This run uses the IHP SG13G2 PDK with a modified .lib file. The gates' delay, capacitance and power values were changed, so the results differ from those of the original IHP SG13G2. The other PDK files (.lef, .gds, wire RC) are unchanged.

**config.mk**
```make
export PLATFORM = ihp-sg13g2
export DESIGN_NAME = dot_product_ctrl
export DESIGN_NICKNAME = d
export VERILOG_FILES = /design/src/rtl/dot_product_ctrl.sv
export SDC_FILE = /design/constraint.sdc
export NUM_CORES = 1
export LEC_CHECK = 0
export ABC_AREA = 1
export BUFFER_PORTS_ARGS = -buffer_cell sg13g2_buf_2
export CORE_MARGIN = 20
export CORE_UTILIZATION = 30
export DETAILED_ROUTE_END_ITERATION = 10
export HOLD_SLACK_MARGIN = 0.05
export LIB_FILES = /design/modified/sg13g2_stdcell_typ_1p20V_25C.lib
export SYNTH_ARGS = -nofsm -noshare
export SYNTH_HDL_FRONTEND = slang
export SYNTH_SLANG_ARGS = --single-unit
export TNS_END_PERCENT = 1
```
**constraint.sdc**
```tcl
create_clock -name clk -period 3.15 [get_ports clk]
set_input_delay 0.1575 -clock clk [delete_from_list [all_inputs] [get_ports clk]]
set_output_delay 0.1575 -clock clk [all_outputs]
set_load 0.01 [all_outputs]
```
**src/rtl/dot_product_ctrl.sv**
```systemverilog
// dot_product_ctrl: sequencing controller for the dot-product datapath.
// The controller streams element pairs from RAM A and RAM B, starting at address 0.
// It multiply-accumulates each pair into an unsigned result.
// Host writes reach the RAMs only while the controller is not busy.
module dot_product_ctrl #(
    parameter int ADDR_WIDTH = 4,
    parameter int DATA_WIDTH = 8,
    parameter int ACC_WIDTH  = 20
) (
    input  logic                  clk,
    input  logic                  rst,
    input  logic                  start,
    input  logic [ADDR_WIDTH:0]   vec_len,
    output logic                  busy,
    output logic                  done,
    output logic [ACC_WIDTH-1:0]  result,
    output logic                  rd_en,
    output logic [ADDR_WIDTH-1:0] rd_addr,
    input  logic [DATA_WIDTH-1:0] a_data,
    input  logic [DATA_WIDTH-1:0] b_data,
    input  logic                  host_we,
    input  logic                  host_sel,
    input  logic [ADDR_WIDTH-1:0] host_addr,
    input  logic [DATA_WIDTH-1:0] host_data,
    output logic                  a_we,
    output logic                  b_we,
    output logic [ADDR_WIDTH-1:0] wr_addr,
    output logic [DATA_WIDTH-1:0] wr_data,
    output logic                  host_wr_err
);

    typedef enum logic [1:0] {
        ST_IDLE  = 2'd0,
        ST_READ  = 2'd1,
        ST_DRAIN = 2'd2,
        ST_DONE  = 2'd3
    } state_t;

    // Longest vector the RAMs can hold; longer requests are clamped to it.
    localparam logic [ADDR_WIDTH:0] MAX_LEN_C = {1'b1, {ADDR_WIDTH{1'b0}}};
    localparam logic [ADDR_WIDTH:0] ONE_LEN_C = (ADDR_WIDTH+1)'(1);

    state_t                  state_r;
    logic [ADDR_WIDTH:0]     cnt_r;
    logic [ACC_WIDTH-1:0]    acc_r;
    logic                    vld_r;
    logic                    busy_r;
    logic                    done_r;
    logic [ACC_WIDTH-1:0]    result_r;
    logic                    rd_en_r;
    logic [ADDR_WIDTH-1:0]   rd_addr_r;
    logic                    host_wr_err_r;

    logic [ADDR_WIDTH:0]     len_s;
    logic [2*DATA_WIDTH-1:0] prod_s;
    logic [ACC_WIDTH-1:0]    prod_ext_s;

    assign len_s      = (vec_len > MAX_LEN_C) ? MAX_LEN_C : vec_len;
    assign prod_s     = {{DATA_WIDTH{1'b0}}, a_data} * {{DATA_WIDTH{1'b0}}, b_data};
    assign prod_ext_s = ACC_WIDTH'(prod_s);

    // The write path passes straight through to the RAMs and is gated by the registered busy flag.
    assign a_we    = host_we & ~host_sel & ~busy_r;
    assign b_we    = host_we &  host_sel & ~busy_r;
    assign wr_addr = host_addr;
    assign wr_data = host_data;

    assign busy        = busy_r;
    assign done        = done_r;
    assign result      = result_r;
    assign rd_en       = rd_en_r;
    assign rd_addr     = rd_addr_r;
    assign host_wr_err = host_wr_err_r;

    // Sequencing FSM: issues reads, runs the one-cycle valid pipe, and accumulates, with all outputs registered.
    always_ff @(posedge clk) begin
        if (rst) begin
            state_r   <= ST_IDLE;
            cnt_r     <= '0;
            acc_r     <= '0;
            vld_r     <= 1'b0;
            busy_r    <= 1'b0;
            done_r    <= 1'b0;
            result_r  <= '0;
            rd_en_r   <= 1'b0;
            rd_addr_r <= '0;
        end else begin
            // Read data arrives one cycle after each issued read.
            vld_r <= rd_en_r;
            if (vld_r) begin
                acc_r <= acc_r + prod_ext_s;
            end
            case (state_r)
                ST_IDLE: begin
                    done_r <= 1'b0;
                    if (start) begin
                        if (len_s == '0) begin
                            result_r <= '0;
                            done_r   <= 1'b1;
                            state_r  <= ST_DONE;
                        end else begin
                            cnt_r     <= len_s;
                            acc_r     <= '0;
                            rd_en_r   <= 1'b1;
                            rd_addr_r <= '0;
                            busy_r    <= 1'b1;
                            state_r   <= ST_READ;
                        end
                    end
                end
                ST_READ: begin
                    cnt_r <= cnt_r - ONE_LEN_C;
                    if (cnt_r == ONE_LEN_C) begin
                        // Last read has been issued; the final pair lands during DRAIN.
                        rd_en_r <= 1'b0;
                        state_r <= ST_DRAIN;
                    end else begin
                        rd_addr_r <= rd_addr_r + ADDR_WIDTH'(1);
                    end
                end
                ST_DRAIN: begin
                    result_r <= acc_r + prod_ext_s;
                    busy_r   <= 1'b0;
                    done_r   <= 1'b1;
                    state_r  <= ST_DONE;
                end
                ST_DONE: begin
                    done_r  <= 1'b0;
                    state_r <= ST_IDLE;
                end
                default: begin
                    busy_r  <= 1'b0;
                    done_r  <= 1'b0;
                    rd_en_r <= 1'b0;
                    state_r <= ST_IDLE;
                end
            endcase
        end
    end

    // Flag a host write that was dropped because the controller was busy.
    always_ff @(posedge clk) begin
        if (rst) begin
            host_wr_err_r <= 1'b0;
        end else begin
            host_wr_err_r <= host_we & busy_r;
        end
    end

endmodule

```
**ihp-sg13g2_excerpts/config.mk**
```make
# From ihp-sg13g2/config.mk (excerpt)
# The design's config.mk overrides what is set with ?=.
export DONT_USE_CELLS += \
sg13g2_lgcp_1 \
sg13g2_sighold \
sg13g2_slgcp_1 \
sg13g2_dfrbp_2
export IO_PLACER_V ?= Metal2
export IO_PLACER_H ?= Metal3
export CORE_MARGIN ?= 17.5
export PLACE_DENSITY ?= 0.65
export MIN_ROUTING_LAYER    ?= Metal2
export MAX_ROUTING_LAYER    ?= Metal5
```
**ihp-sg13g2_excerpts/tech.lef**
```lef
# From ihp-sg13g2/lef/sg13g2_tech.lef (excerpt)
LAYER Metal1
  TYPE ROUTING ;
  DIRECTION HORIZONTAL ;
  PITCH 0.42 ;
  WIDTH 0.16 ;
END Metal1
LAYER Metal2
  TYPE ROUTING ;
  DIRECTION VERTICAL ;
  PITCH 0.48 ;
  WIDTH 0.20 ;
END Metal2
LAYER Metal3
  TYPE ROUTING ;
  DIRECTION HORIZONTAL ;
  PITCH 0.42 ;
  WIDTH 0.20 ;
END Metal3
LAYER Metal4
  TYPE ROUTING ;
  DIRECTION VERTICAL ;
  PITCH 0.48 ;
  WIDTH 0.20 ;
END Metal4
LAYER Metal5
  TYPE ROUTING ;
  DIRECTION HORIZONTAL ;
  PITCH 0.42 ;
  WIDTH 0.20 ;
END Metal5
# From ihp-sg13g2/lef/sg13g2_stdcell.lef (excerpt)
SITE CoreSite
  CLASS CORE ;
  SIZE 0.48 BY 3.78 ;
END CoreSite
```
**ihp-sg13g2_excerpts/setRC.tcl**
```tcl
# From ihp-sg13g2/setRC.tcl (excerpt)
# kohm/um and pF/um, for estimates until the routed wires are extracted.
set_layer_rc -layer Metal2 -resistance 2.53519E-03 -capacitance 1.69121E-04
set_layer_rc -layer Metal3 -resistance 1.54329E-03 -capacitance 1.82832E-04
set_layer_rc -layer Metal4 -resistance 6.31424E-04 -capacitance 1.66454E-04
set_layer_rc -layer Metal5 -resistance 6.84051E-04 -capacitance 8.57431E-05
set_wire_rc -signal -resistance 2.07259E-03 -capacitance 1.73072E-04
set_wire_rc -clock -resistance 2.48603E-03 -capacitance 1.44812E-04
```
**ihp-sg13g2_excerpts/modified/cells.lib**
```liberty
/* Modified .lib (not the original IHP SG13G2 values) */
/* An excerpt, not the whole library; the values are the modified ones that the flow read. It holds,
   for a selection of cell families, the type with the most instances after synthesis of the first
   run. Some cells of the worst setup path after synthesis of the first run are included. Delay
   tables are given for some arcs of that path, cut to the rows and columns near its slews and
   loads. Where several tables fit an arc's edges, the slowest sets its delay; tables that set no
   delay on this path are left out. The other tables are samples, cut to their first index points.
   Other cells, attributes and tables are omitted. */
/* /design/modified/sg13g2_stdcell_typ_1p20V_25C.lib (modified) */
library (sg13g2_stdcell_typ_1p20V_25C) {
  delay_model : table_lookup;
  capacitive_load_unit (1,pf);
  leakage_power_unit : "1pW";
  time_unit : "1ns";
  voltage_unit : "1V";
  nom_voltage : 1.2;
  power_lut_template (POWER_7x7ds1) {
    variable_1 : input_transition_time;
    variable_2 : total_output_net_capacitance;
  }
  lu_table_template (TIMING_DELAY_7x7ds1) {
    variable_1 : input_net_transition;
    variable_2 : total_output_net_capacitance;
  }
  power_lut_template (passive_POWER_7x1ds1) {
    variable_1 : input_transition_time;
  }
  cell (sg13g2_a21oi_1) {
    area : 9.072;
    cell_leakage_power : 133.938;
    pin (Y) {
      direction : "output";
      function : "!((A1*A2)+B1)";
      max_capacitance : 0.3;
      internal_power () {
        related_pin : "B1";
        rise_power (POWER_7x7ds1) {
          index_1 ("0.0186, 0.0966, 0.174");
          index_2 ("0.001, 0.0234");
          values ( \
            "0.00134492, 0.00161325", \
            "0.00130927, 0.00146401", \
            "0.00140162, 0.0014181" \
          );
        }
      }
    }
    pin (A1) {
      direction : "input";
      capacitance : 0.00271253;
    }
    pin (A2) {
      direction : "input";
      capacitance : 0.00274454;
    }
    pin (B1) {
      direction : "input";
      capacitance : 0.00259046;
    }
  }
  cell (sg13g2_a21oi_2) {
    area : 14.5152;
    pin (Y) {
      direction : "output";
      function : "!((A1*A2)+B1)";
      max_capacitance : 0.6;
      timing () {
        related_pin : "B1";
        timing_sense : negative_unate;
        timing_type : combinational;
        when : "(A1 * !A2)";
        cell_rise (TIMING_DELAY_7x7ds1) {
          index_1 ("0.0186, 0.0966, 0.174, 0.3294");
          index_2 ("0.001, 0.0468");
          values ( \
            "0.0434151, 0.191374", \
            "0.0713386, 0.229429", \
            "0.0876624, 0.266042", \
            "0.109864, 0.330359" \
          );
        }
      }
    }
    pin (A1) {
      direction : "input";
      capacitance : 0.00523174;
    }
    pin (A2) {
      direction : "input";
      capacitance : 0.00547225;
    }
    pin (B1) {
      direction : "input";
      capacitance : 0.0050761;
    }
  }
  cell (sg13g2_and2_1) {
    area : 9.072;
    cell_leakage_power : 167.884;
    pin (X) {
      direction : "output";
      function : "(A*B)";
      max_capacitance : 0.3;
      timing () {
        related_pin : "A";
        timing_sense : positive_unate;
        timing_type : combinational;
        cell_rise (TIMING_DELAY_7x7ds1) {
          index_1 ("0.0186, 0.0966, 0.174");
          index_2 ("0.001, 0.0234, 0.039");
          values ( \
            "0.0914905, 0.186413, 0.246723", \
            "0.135912, 0.232178, 0.292383", \
            "0.165063, 0.262469, 0.322986" \
          );
        }
      }
    }
    pin (A) {
      direction : "input";
      capacitance : 0.00233916;
    }
    pin (B) {
      direction : "input";
      capacitance : 0.00233323;
    }
  }
  cell (sg13g2_buf_1) {
    area : 7.2576;
    cell_leakage_power : 261.451;
    pin (X) {
      direction : "output";
      function : "A";
      max_capacitance : 0.3;
    }
    pin (A) {
      direction : "input";
      capacitance : 0.00289714;
    }
  }
  cell (sg13g2_buf_8) {
    area : 23.5872;
    pin (X) {
      direction : "output";
      function : "A";
      max_capacitance : 2.4;
      timing () {
        related_pin : "A";
        timing_sense : positive_unate;
        timing_type : combinational;
        cell_rise (TIMING_DELAY_7x7ds1) {
          index_1 ("0.0186, 0.0966");
          index_2 ("0.001, 0.1872, 0.312");
          values ( \
            "0.084923, 0.195641, 0.262319", \
            "0.142391, 0.254896, 0.321348" \
          );
        }
      }
    }
    pin (A) {
      direction : "input";
      capacitance : 0.0109642;
    }
  }
  cell (sg13g2_dfrbpq_1) {
    area : 48.9888;
    cell_leakage_power : 918.929;
    pin (Q) {
      direction : "output";
      function : "IQ";
      max_capacitance : 0.3;
      timing () {
        related_pin : "CLK";
        timing_sense : non_unate;
        timing_type : rising_edge;
        cell_rise (TIMING_DELAY_7x7ds1) {
          index_1 ("0.0186, 0.0966");
          index_2 ("0.001, 0.0234, 0.039");
          values ( \
            "0.246973, 0.350058, 0.418498", \
            "0.306335, 0.410329, 0.478952" \
          );
        }
      }
    }
    pin (CLK) {
      direction : "input";
      capacitance : 0.00304665;
      internal_power () {
        rise_power (passive_POWER_7x1ds1) {
          index_1 ("0.0186, 0.0966, 0.174");
          values ( \
            "0.00596527, 0.00575667, 0.00577093" \
          );
        }
      }
    }
    pin (D) {
      direction : "input";
      capacitance : 0.00156158;
    }
    pin (RESET_B) {
      direction : "input";
      capacitance : 0.00559533;
    }
    ff (IQ,IQN) {
      clear : "RESET_B'";
      clocked_on : "CLK";
      next_state : "D";
    }
  }
  cell (sg13g2_inv_1) {
    area : 5.4432;
    cell_leakage_power : 73.7137;
    pin (Y) {
      direction : "output";
      function : "!(A)";
      max_capacitance : 0.3;
    }
    pin (A) {
      direction : "input";
      capacitance : 0.00283878;
    }
  }
  cell (sg13g2_inv_2) {
    area : 7.2576;
    pin (Y) {
      direction : "output";
      function : "!(A)";
      max_capacitance : 0.6;
      timing () {
        related_pin : "A";
        timing_sense : negative_unate;
        timing_type : combinational;
        cell_fall (TIMING_DELAY_7x7ds1) {
          index_1 ("0.0186, 0.0966");
          index_2 ("0.001, 0.0468, 0.078");
          values ( \
            "0.0335674, 0.139034, 0.205943", \
            "0.0663831, 0.227463, 0.300778" \
          );
        }
      }
    }
    pin (A) {
      direction : "input";
      capacitance : 0.00561813;
    }
  }
  cell (sg13g2_inv_4) {
    area : 10.8864;
    pin (Y) {
      direction : "output";
      function : "!(A)";
      max_capacitance : 1.2;
      timing () {
        related_pin : "A";
        timing_sense : negative_unate;
        timing_type : combinational;
        cell_rise (TIMING_DELAY_7x7ds1) {
          index_1 ("0.0186, 0.0966, 0.174");
          index_2 ("0.001, 0.0936");
          values ( \
            "0.0324174, 0.163755", \
            "0.060268, 0.246039", \
            "0.0736635, 0.31106" \
          );
        }
      }
    }
    pin (A) {
      direction : "input";
      capacitance : 0.0111089;
    }
  }
  cell (sg13g2_nand2_1) {
    area : 7.2576;
    cell_leakage_power : 119.431;
    pin (Y) {
      direction : "output";
      function : "!(A*B)";
      max_capacitance : 0.3;
      timing () {
        related_pin : "A";
        timing_sense : negative_unate;
        timing_type : combinational;
        cell_rise (TIMING_DELAY_7x7ds1) {
          index_1 ("0.0186, 0.0966");
          index_2 ("0.001, 0.0234");
          values ( \
            "0.0295334, 0.112918", \
            "0.0568173, 0.168367" \
          );
        }
      }
      internal_power () {
        related_pin : "B";
        rise_power (POWER_7x7ds1) {
          index_1 ("0.0186, 0.0966, 0.174");
          index_2 ("0.001, 0.0234, 0.039");
          values ( \
            "0.00128516, 0.00138236, 0.0013661", \
            "0.00118465, 0.00129268, 0.0012961", \
            "0.0012613, 0.00125205, 0.0012765" \
          );
        }
      }
    }
    pin (A) {
      direction : "input";
      capacitance : 0.0032611;
    }
    pin (B) {
      direction : "input";
      capacitance : 0.00336528;
    }
  }
  cell (sg13g2_nor2_1) {
    area : 7.2576;
    cell_leakage_power : 127.702;
    pin (Y) {
      direction : "output";
      function : "!(A+B)";
      max_capacitance : 0.3;
      timing () {
        related_pin : "A";
        timing_sense : negative_unate;
        timing_type : combinational;
        cell_rise (TIMING_DELAY_7x7ds1) {
          index_1 ("0.0186, 0.0966");
          index_2 ("0.001, 0.0234");
          values ( \
            "0.0725699, 0.299146", \
            "0.113506, 0.352989" \
          );
        }
      }
    }
    pin (A) {
      direction : "input";
      capacitance : 0.00316231;
    }
    pin (B) {
      direction : "input";
      capacitance : 0.00303582;
    }
  }
  cell (sg13g2_o21ai_1) {
    area : 9.072;
    cell_leakage_power : 181.095;
    pin (Y) {
      direction : "output";
      function : "!((A1+A2)*B1)";
      max_capacitance : 0.3;
      timing () {
        related_pin : "A1";
        timing_sense : negative_unate;
        timing_type : combinational;
        cell_rise (TIMING_DELAY_7x7ds1) {
          index_1 ("0.0186, 0.0966, 0.174");
          index_2 ("0.001, 0.0234, 0.039");
          values ( \
            "0.0868939, 0.290715, 0.430279", \
            "0.123953, 0.332842, 0.472774", \
            "0.148049, 0.368895, 0.509339" \
          );
        }
      }
    }
    pin (A1) {
      direction : "input";
      capacitance : 0.00387728;
    }
    pin (A2) {
      direction : "input";
      capacitance : 0.00384169;
    }
    pin (B1) {
      direction : "input";
      capacitance : 0.00369107;
    }
  }
  cell (sg13g2_or2_1) {
    area : 9.072;
    cell_leakage_power : 136.725;
    pin (X) {
      direction : "output";
      function : "(A+B)";
      max_capacitance : 0.3;
      timing () {
        related_pin : "B";
        timing_sense : positive_unate;
        timing_type : combinational;
        cell_rise (TIMING_DELAY_7x7ds1) {
          index_1 ("0.0186, 0.0966, 0.174");
          index_2 ("0.001, 0.0234");
          values ( \
            "0.0981185, 0.221494", \
            "0.162365, 0.287052", \
            "0.202651, 0.328921" \
          );
        }
      }
    }
    pin (A) {
      direction : "input";
      capacitance : 0.00266625;
    }
    pin (B) {
      direction : "input";
      capacitance : 0.00248089;
    }
  }
  cell (sg13g2_tiehi) {
    area : 7.2576;
    cell_leakage_power : 131.81;
    pin (L_HI) {
      direction : "output";
      function : "1";
    }
  }
  cell (sg13g2_xnor2_1) {
    area : 14.5152;
    cell_leakage_power : 253.197;
    pin (Y) {
      direction : "output";
      function : "!(A^B)";
      max_capacitance : 0.3;
      timing () {
        related_pin : "A";
        timing_sense : non_unate;
        timing_type : combinational;
        cell_rise (TIMING_DELAY_7x7ds1) {
          index_1 ("0.0186, 0.0966");
          index_2 ("0.001, 0.0234");
          values ( \
            "0.112056, 0.384015", \
            "0.168792, 0.450281" \
          );
        }
      }
    }
    pin (A) {
      direction : "input";
      capacitance : 0.00680237;
    }
    pin (B) {
      direction : "input";
      capacitance : 0.00615686;
    }
  }
}
```
Results with the modified .lib:
# == Use of the excerpt's cells after synthesis of the first run ==
# synth_cells_by_type
lib_cell,count,area_um2
nand2_1,216,1567.6
inv_1,98,533.4
a21oi_1,94,852.8
dfrbpq_1,56,2743.4
nor2_1,42,304.8
o21ai_1,40,362.9
buf_1,26,188.7
inv_2,26,188.7
xnor2_1,18,261.3
a21oi_2,15,217.7
buf_8,14,330.2
inv_4,9,98.0
and2_1,7,63.5
or2_1,5,45.4
tiehi,1,7.3
types not in the excerpt (18),314,3259.9
all cells,981,11025.6

# == Worst setup path after synthesis of the first run, arc by arc ==
# Ideal clock, no wire load.
# synth_path_start
kind,in2reg
port_arrival_ns,0.1575
# synth_arcs
lib_cell,arc,edges,input_transition_ns,load_cap_pF,cell_delay_ns
buf_8,A->X,rise->rise,0.0000,0.0427,0.0959
nand2_2,B->Y,rise->fall,0.0513,0.0141,0.0958
inv_4,A->Y,fall->rise,0.0763,0.0132,0.0756
nand2_2,B->Y,rise->fall,0.0606,0.0087,0.0836
nand2_1,A->Y,fall->rise,0.0584,0.0033,0.0535
nand2_1,A->Y,rise->fall,0.0495,0.0062,0.0816
nand2_2,A->Y,fall->rise,0.0681,0.0058,0.0531
or2_1,B->X,rise->rise,0.0587,0.0049,0.1530
buf_4,A->X,rise->rise,0.0632,0.0182,0.1655
nand3_1,A->Y,rise->fall,0.0565,0.0094,0.1427
nand2_2,A->Y,fall->rise,0.1449,0.0057,0.0721
inv_2,A->Y,rise->fall,0.0583,0.0082,0.0712
[... 8 more ...],-,-,-,-,-
nand2_1,A->Y,rise->fall,0.0699,0.0148,0.1437
a21oi_2,B1->Y,fall->rise,0.1298,0.0067,0.0992
nand2_2,B->Y,rise->fall,0.0771,0.0062,0.0830
nand2_2,A->Y,fall->rise,0.0512,0.0127,0.0620
nand2_2,A->Y,rise->fall,0.0649,0.0085,0.0762
a21oi_2,A1->Y,fall->rise,0.0616,0.0117,0.0960
nand2_2,A->Y,rise->fall,0.0931,0.0122,0.1002
nand2_2,A->Y,fall->rise,0.0805,0.0064,0.0588
nand2_2,A->Y,rise->fall,0.0555,0.0126,0.0854
nand2_2,A->Y,fall->rise,0.0745,0.0066,0.0571
nand3_1,A->Y,rise->fall,0.0483,0.0053,0.1047
a21oi_2,A1->Y,fall->rise,0.0971,0.0016,0.0746
# synth_path_end
arrival_ns,3.1416
required_ns,2.9476
slack_ns,-0.1940

Results with the modified .lib:
==> impl_metrics.tcl, run 1 <==
set metrics [dict create \
    status "complete, but fails checks" \
    violations "setup timing" \
    hold_viol 0 \
    antenna_left 0 \
    ys_seq_area_share_pct 24.9 \
    clk_latency_ns 0.32 \
    wl_metal2_mm 13.0 \
    startpoint_type "flop" \
    rsz0062_at_grt "yes" \
    core_area_sq_um 36200 \
    drcViolationCount 0 \
    seq_power_share_pct 33.6 \
    path_class "flop to flop" \
    slew_headroom_pct 70.6 \
    initial_core_util_pct 30.5 \
    clkSinkCount 56 \
    wl_metal4_um 603 \
    synth_area_per_cell_sq_um 11.2 \
    switching_share_pct 45.0 \
    cts-root-buf "buf_8" \
    fp.dieH_um 232 \
    wl_per_cell_um 17.8 \
    clkSlewWorstSetupHoldPaths_ns 0.05 \
    grt_pass1_wl_mm 36.2 \
    critPathRequiredTime_ns 3.26 \
    cts_max_level 3 \
    final_core_util_pct 35.7 \
    vias 6337 \
    fin_nets 1266 \
    end_kind "flop" \
    arrival_ns 3.62 \
    taps 0 \
    grt_max_degree 9 \
    wirelength_mm 21.8 \
    p_int_mw 0.959 \
    setup_viol 17 \
    clockPowerShare_pct 18.8 \
    layout_min_cycle_time_ns 3.51 \
    rows 50 \
    holdBufCountCts 0 \
    hp-class "input port to flop" \
    setup_ws_ns -0.359 \
    place_ws_ns -0.742 \
    drv_fanout 0 \
    syn_area_sq_um 11000 \
    track_usage_pct 5.44 \
    numCtsBuffers 9 \
    firstDrtPassIters 4 \
    via_per_inst 5.17 \
    vdd_ir_drop_max_mv 2.86 \
    timing.final.crit_share_pct 111 \
    power.total_mw 1.75 \
    cts_tree "done" \
    path_max_fanout 3 \
    p_switching_mw 0.789 \
    grt_pass1_vias 6220 \
    cts_buffer_depth 2 \
    finClkSkew_ns 0.00635 \
    synthFlopType "dfrbpq_1" \
    io_buffers 55 \
    power_frac_comb_pct 47.6 \
    chipWidth_um 232 \
    final_cell_mix "nand2_1 (202), buf_1 (168), nand3_1 (121)" \
    drive_gt1_share_pct 19.2 \
    synth_cells 981 \
    finalMaxSlewViolations 0 \
    p_leak_nw 3260 \
    ys_ff_latch 56 \
    clock.fmax_ghz 0.285 \
    cap_violations 0 \
    grt_overflow_total 0 \
    first_iter_violations 246 \
    placed_cell_area_sq_um 12500 \
    dieArea_sq_um 53700 \
    grt_antenna_before_repair 0 \
    pin_count 80 \
    synthDistinctLibCells 33 \
    diodes 0 \
    ys_warn_count 1 \
    final_area_sq_um 12900 \
    syn_to_final_growth_pct 17.2 \
    hpwl_mm 18.6 \
    p_per_area_nw_per_um2 136 \
    tightest_slew_ns 0.737 \
    wl_metal3_mm 8.19 \
    gp_congestion 0.482 \
    final_common_cell "nand2_1" \
]
## path summary, 6_finish.rpt
check	slack (ns)	start	cells past startpoint	end
worst min-delay path	0.10	rst	2	busy
worst max-delay path	-0.36	acc_r[5]	25	result[19]
worst max register to register	-0.36	acc_r[5]	25	result[19]
worst min register to register	0.48	result[16]	2	result[16]
## power by group through the flow
stage | logic [mW] | clock network (mW) | registers, mW
after detailed placement | 0.813 | 0 | 0.598
after global placement | 0.793 | 0 | 0.596
final | 0.833 | 0.329 | 0.589
after floorplan | 0.597 | 0 | 0.593
after CTS | 0.826 | 0.339 | 0.590
after global routing | 0.961 | 0.363 | 0.596
## cell type report
| cell class | count | area (sq um) |
|---|---|---|
| Clock buffer | 9 | 212 |
| Multi-Input combinational cell | 746 | 6910 |
| Timing Repair Buffer | 226 | 1810 |
| Fill cell | 2537 | 23300 |
| Tie cell | 56 | 406 |
| Inverter | 133 | 836 |
| Sequential cell | 56 | 2750 |
## worst max-delay path, cell delays in order (launching register included)
cell and delay, ns:
dfrbpq_2 0.34, inv_4 0.07, nand3_1 0.18, nand3_1 0.16
nand3_1 0.26, nand3_1 0.21, nand3_1 0.22, nand2_2 0.09
nand2_2 0.08, a21oi_2 0.10, a21oi_2 0.09, o21ai_1 0.22
nand2_2 0.12, a21oi_2 0.11, nand2_2 0.08, nand2_2 0.07
nand2_2 0.07, nand2_2 0.07, nand2_2 0.08, a21oi_2 0.12
nand2_2 0.12, nand2_2 0.07, nand2_2 0.10, nand2_2 0.06
nand3_1 0.13, a21oi_2 0.09
## metal layers
metal	share of wire [%]	track usage (%)
Metal3	37	7.79
Metal5	0.037	0
Metal4	2.8	0.0162
Metal2	60	14.7
## registers in the layout (all words and copies together) (netlist names), 2 cells and up
name / count
state_r: 2
cnt_r: 5
rd_addr: 4
acc_r: 20
result: 20
## logic make-up after synthesis
kind of cell,synth area share (%)
XOR/XNOR,3.29
other,0.0658
AND/OR/NAND/NOR,42.1
AO/OA/AOI/OAI,16.6
buffers and inverters,13.0
flip-flops,24.9
## timing repair
item	in CTS	in global routing
cloned	0	0
gates resized for setup	20	17
setup buffers	6	4
pin swaps	25	20
endpoints found under the setup margin	19	22
## cells in the mapped netlist (2+ instances only)
cell,count,area share (%)
nand3_1,121,10
a21oi_2,15,2.0
and2_1,7,0.58
nand2_2,75,7.4
dfrbpq_1,56,25
buf_4,3,0.39
nor2_1,42,2.8
xor2_1,7,0.92
buf_8,14,3.0
buf_1,26,1.7
nand3b_1,7,0.81
nand2b_1,40,3.3
a21oi_1,94,7.7
nor2b_1,5,0.41
inv_2,26,1.7
a221oi_1,2,0.26
xnor2_1,18,2.4
a22oi_1,14,1.4
o21ai_1,40,3.3
nor2_2,5,0.49
inv_1,98,4.8
nand2_1,216,14
nand2b_2,8,1.1
a21o_1,17,2.0
nor3_1,5,0.41
or2_1,5,0.41
inv_4,9,0.89
## stage by stage
| stage | cells | TNS [ns] | hold WS (ns) |
|---|---|---|---|
| floorplan | 1036 | -0.796 | 0.270 |
| detailed placement | 1207 | -11.50 | 0.315 |
| global route | 1226 | -10.61 | 0.103 |
| finish | 1226 | -3.93 | 0.103 |
| global placement | 1207 | -10.00 | 0.315 |
| CTS | 1222 | -3.08 | 0.0990 |
(Power assumes the default switching activity.)
==> run 2: changes to the inputs <==
- TNS_END_PERCENT: 1 -> default
Results with the modified .lib:
==> run 2 against run 1 <==
  * The run still ends with setup timing unresolved
  * Combinational power rose by 6.1%
  * Register-to-register slack improved by 0.03 ns
  * Flip-flop and latch count did not move
  * First-iteration DRC count rose by 16%
  * Die area did not move
  * Clock power fell by 1%
  * Routed wire length rose by 3.3%
  * Via count rose by 2.7%
  * Sequential share of layout area fell by 0.55 points
  * Final cell count rose by 1.8%
  * Highest routed layer is now Metal4
==> impl_metrics.tcl, run 2 (synthesized netlist as in run 1, its figures left out) <==
set metrics [dict create \
    arrival_ns 3.59 \
    drive_gt1_share_pct 21.1 \
    cpMostUsedCell "nand2_2" \
    critPathMaxStageDelay_ns 0.33 \
    hp-class "input port to flop" \
    rsz0062_at_grt "yes" \
    path_buf_inv 2 \
    critPathSlowestCell "dfrbpq_2" \
    track_usage_pct 5.59 \
    timing.final.crit_share_pct 110 \
    cts_max_level 3 \
    drv_fanout 0 \
    clockPowerShare_pct 18.1 \
    finalMaxSlewViolations 0 \
    seq_power_share_pct 32.8 \
    grt_pass1_vias 6287 \
    hold_viol 0 \
    gp_congestion 0.480 \
    fillers 2488 \
    setup_ws_ns -0.328 \
    numCtsBuffers 9 \
    violations "setup timing" \
    power.total_mw 1.80 \
    antenna_left 0 \
    clkSinkCount 56 \
    layout_min_cycle_time_ns 3.48 \
    vias 6509 \
    tightest_slew_ns 0.697 \
    wl_per_cell_um 18.1 \
    via_per_inst 5.22 \
    taps 0 \
    p_per_area_nw_per_um2 136 \
    grt_max_degree 9 \
    path_class "flop to flop" \
    reg2reg_depth 26 \
    dieArea_sq_um 53700 \
    grt_overflow_total 0 \
    clk_latency_ns 0.31 \
    whs_path_depth 2 \
    grt_pass1_wl_mm 37.3 \
    p_switching_mw 0.814 \
    fin_nets 1288 \
    p_int_mw 0.981 \
    status "complete, but fails checks" \
    startpoint_type "flop" \
    drcViolationCount 0 \
    cap_violations 0 \
    hold_ws_ns 0.129 \
    slew_headroom_pct 72.2 \
    io_buffers 55 \
    setup_viol 19 \
    cts_tree "done" \
    fp.dieH_um 232 \
    first_iter_violations 285 \
    p_leak_nw 3240 \
    final_common_cell "nand2_1" \
    grt_antenna_before_repair 0 \
    vdd_ir_drop_max_mv 11.9 \
    pin_count 80 \
    syn_to_final_growth_pct 20.3 \
    firstDrtPassIters 4 \
    diodes 0 \
    clkSlewWorstSetupHoldPaths_ns 0.05 \
    wirelength_mm 22.6 \
    critPathRequiredTime_ns 3.26 \
    chipWidth_um 232 \
    rows 50 \
    worst-path-stages 26 \
    switching_share_pct 45.3 \
    initial_core_util_pct 30.5 \
    clock.fmax_ghz 0.288 \
    end_kind "flop" \
    crit_family "simple AND/OR/NAND/NOR gates" \
    final_cell_mix "nand2_1 (198), buf_1 (186), nand3_1 (121)" \
    hpwl_mm 18.8 \
    cts_buffer_depth 2 \
    power_frac_comb_pct 49.1 \
    finClkSkew_ns 0.00165 \
    path_max_fanout 4 \
    cts-root-buf "buf_8" \
    core_area_sq_um 36200 \
]
[run 2: cell type report]
class / count / area (sq um) / share of cell area, %
Tie cell: 56 / 406 / 3.06
Clock buffer: 9 / 212 / 1.60
Sequential cell: 56 / 2750 / 20.7
Multi-Input combinational cell: 746 / 6990 / 52.7
Inverter: 133 / 855 / 6.44
Timing Repair Buffer: 248 / 2050 / 15.5
[run 2: stage by stage]
stage	setup WS [ns]	TNS [ns]	std cells	instance area (sq um)	util, %
6_report	-0.328	-4.29	1248	13300	36.7
5_1_grt	-0.706	-11.44	1248	13300	36.7
4_1_cts	-0.258	-2.86	1249	13100	36.2
3_5_place_dp	-0.673	-10.77	1207	12500	34.6
3_3_place_gp	-0.605	-8.91	1207	12500	34.6
2_1_floorplan	-0.148	-0.571	1036	11500	-
[run 2: power by group through the flow]
| stage | Sequential [mW] | Clock (mW) | Combinational (mW) |
|---|---|---|---|
| after floorplan | 0.593 | 0 | 0.604 |
| after global placement | 0.596 | 0 | 0.793 |
| after detailed placement | 0.598 | 0 | 0.815 |
| after CTS | 0.590 | 0.337 | 0.857 |
| after global routing | 0.595 | 0.363 | 1.01 |
| final | 0.590 | 0.325 | 0.884 |
[run 2: repair_timing]
item                                    4_1_cts  5_1_grt
endpoints found under the setup margin       21       26
hold buffers                                  0        0
gates resized for setup                      32       38
setup buffers                                33       14
pin swaps                                    36       37
[run 2: layer usage]
metal   up-vias  routed length (um)  global-route usage, %  part of all wire, %
Metal1     3652                   -                      -                    -
Metal5        -                   0                      0                    0
Metal3      145                8590                   8.09                   38
Metal2     2712               13200                   15.0                   58
Metal4        0                 798                0.00809                  3.5
[run 2: worst reg2reg max path, stage by stage, from the launching register on]
cell and delay, ns:
dfrbpq_2 0.33, nand3_1 0.24, and2_1 0.19, inv_2 0.08
nand3_1 0.19, nand2b_2 0.13, buf_1 0.16, nand2_2 0.08
nand3_1 0.11, nand2_2 0.12, nand2_2 0.08, a21oi_2 0.09
o21ai_1 0.20, nand2_2 0.12, a21oi_2 0.11, nand2_2 0.08
nand2_2 0.08, nand2_2 0.08, nand2_2 0.07, nand2_2 0.08
a21oi_2 0.12, nand2_2 0.12, nand2_2 0.06, nand2_2 0.09
nand2_2 0.06, nand3_1 0.11, a21oi_2 0.08
[run 2: final timing paths]
kind / from / endpoint / slack (ns)
max: acc_r[6] / result[19] / -0.33
min: rst / cnt_r[1] / 0.13
max reg2reg: acc_r[6] / result[19] / -0.33
min reg2reg: result[18] / result[18] / 0.48
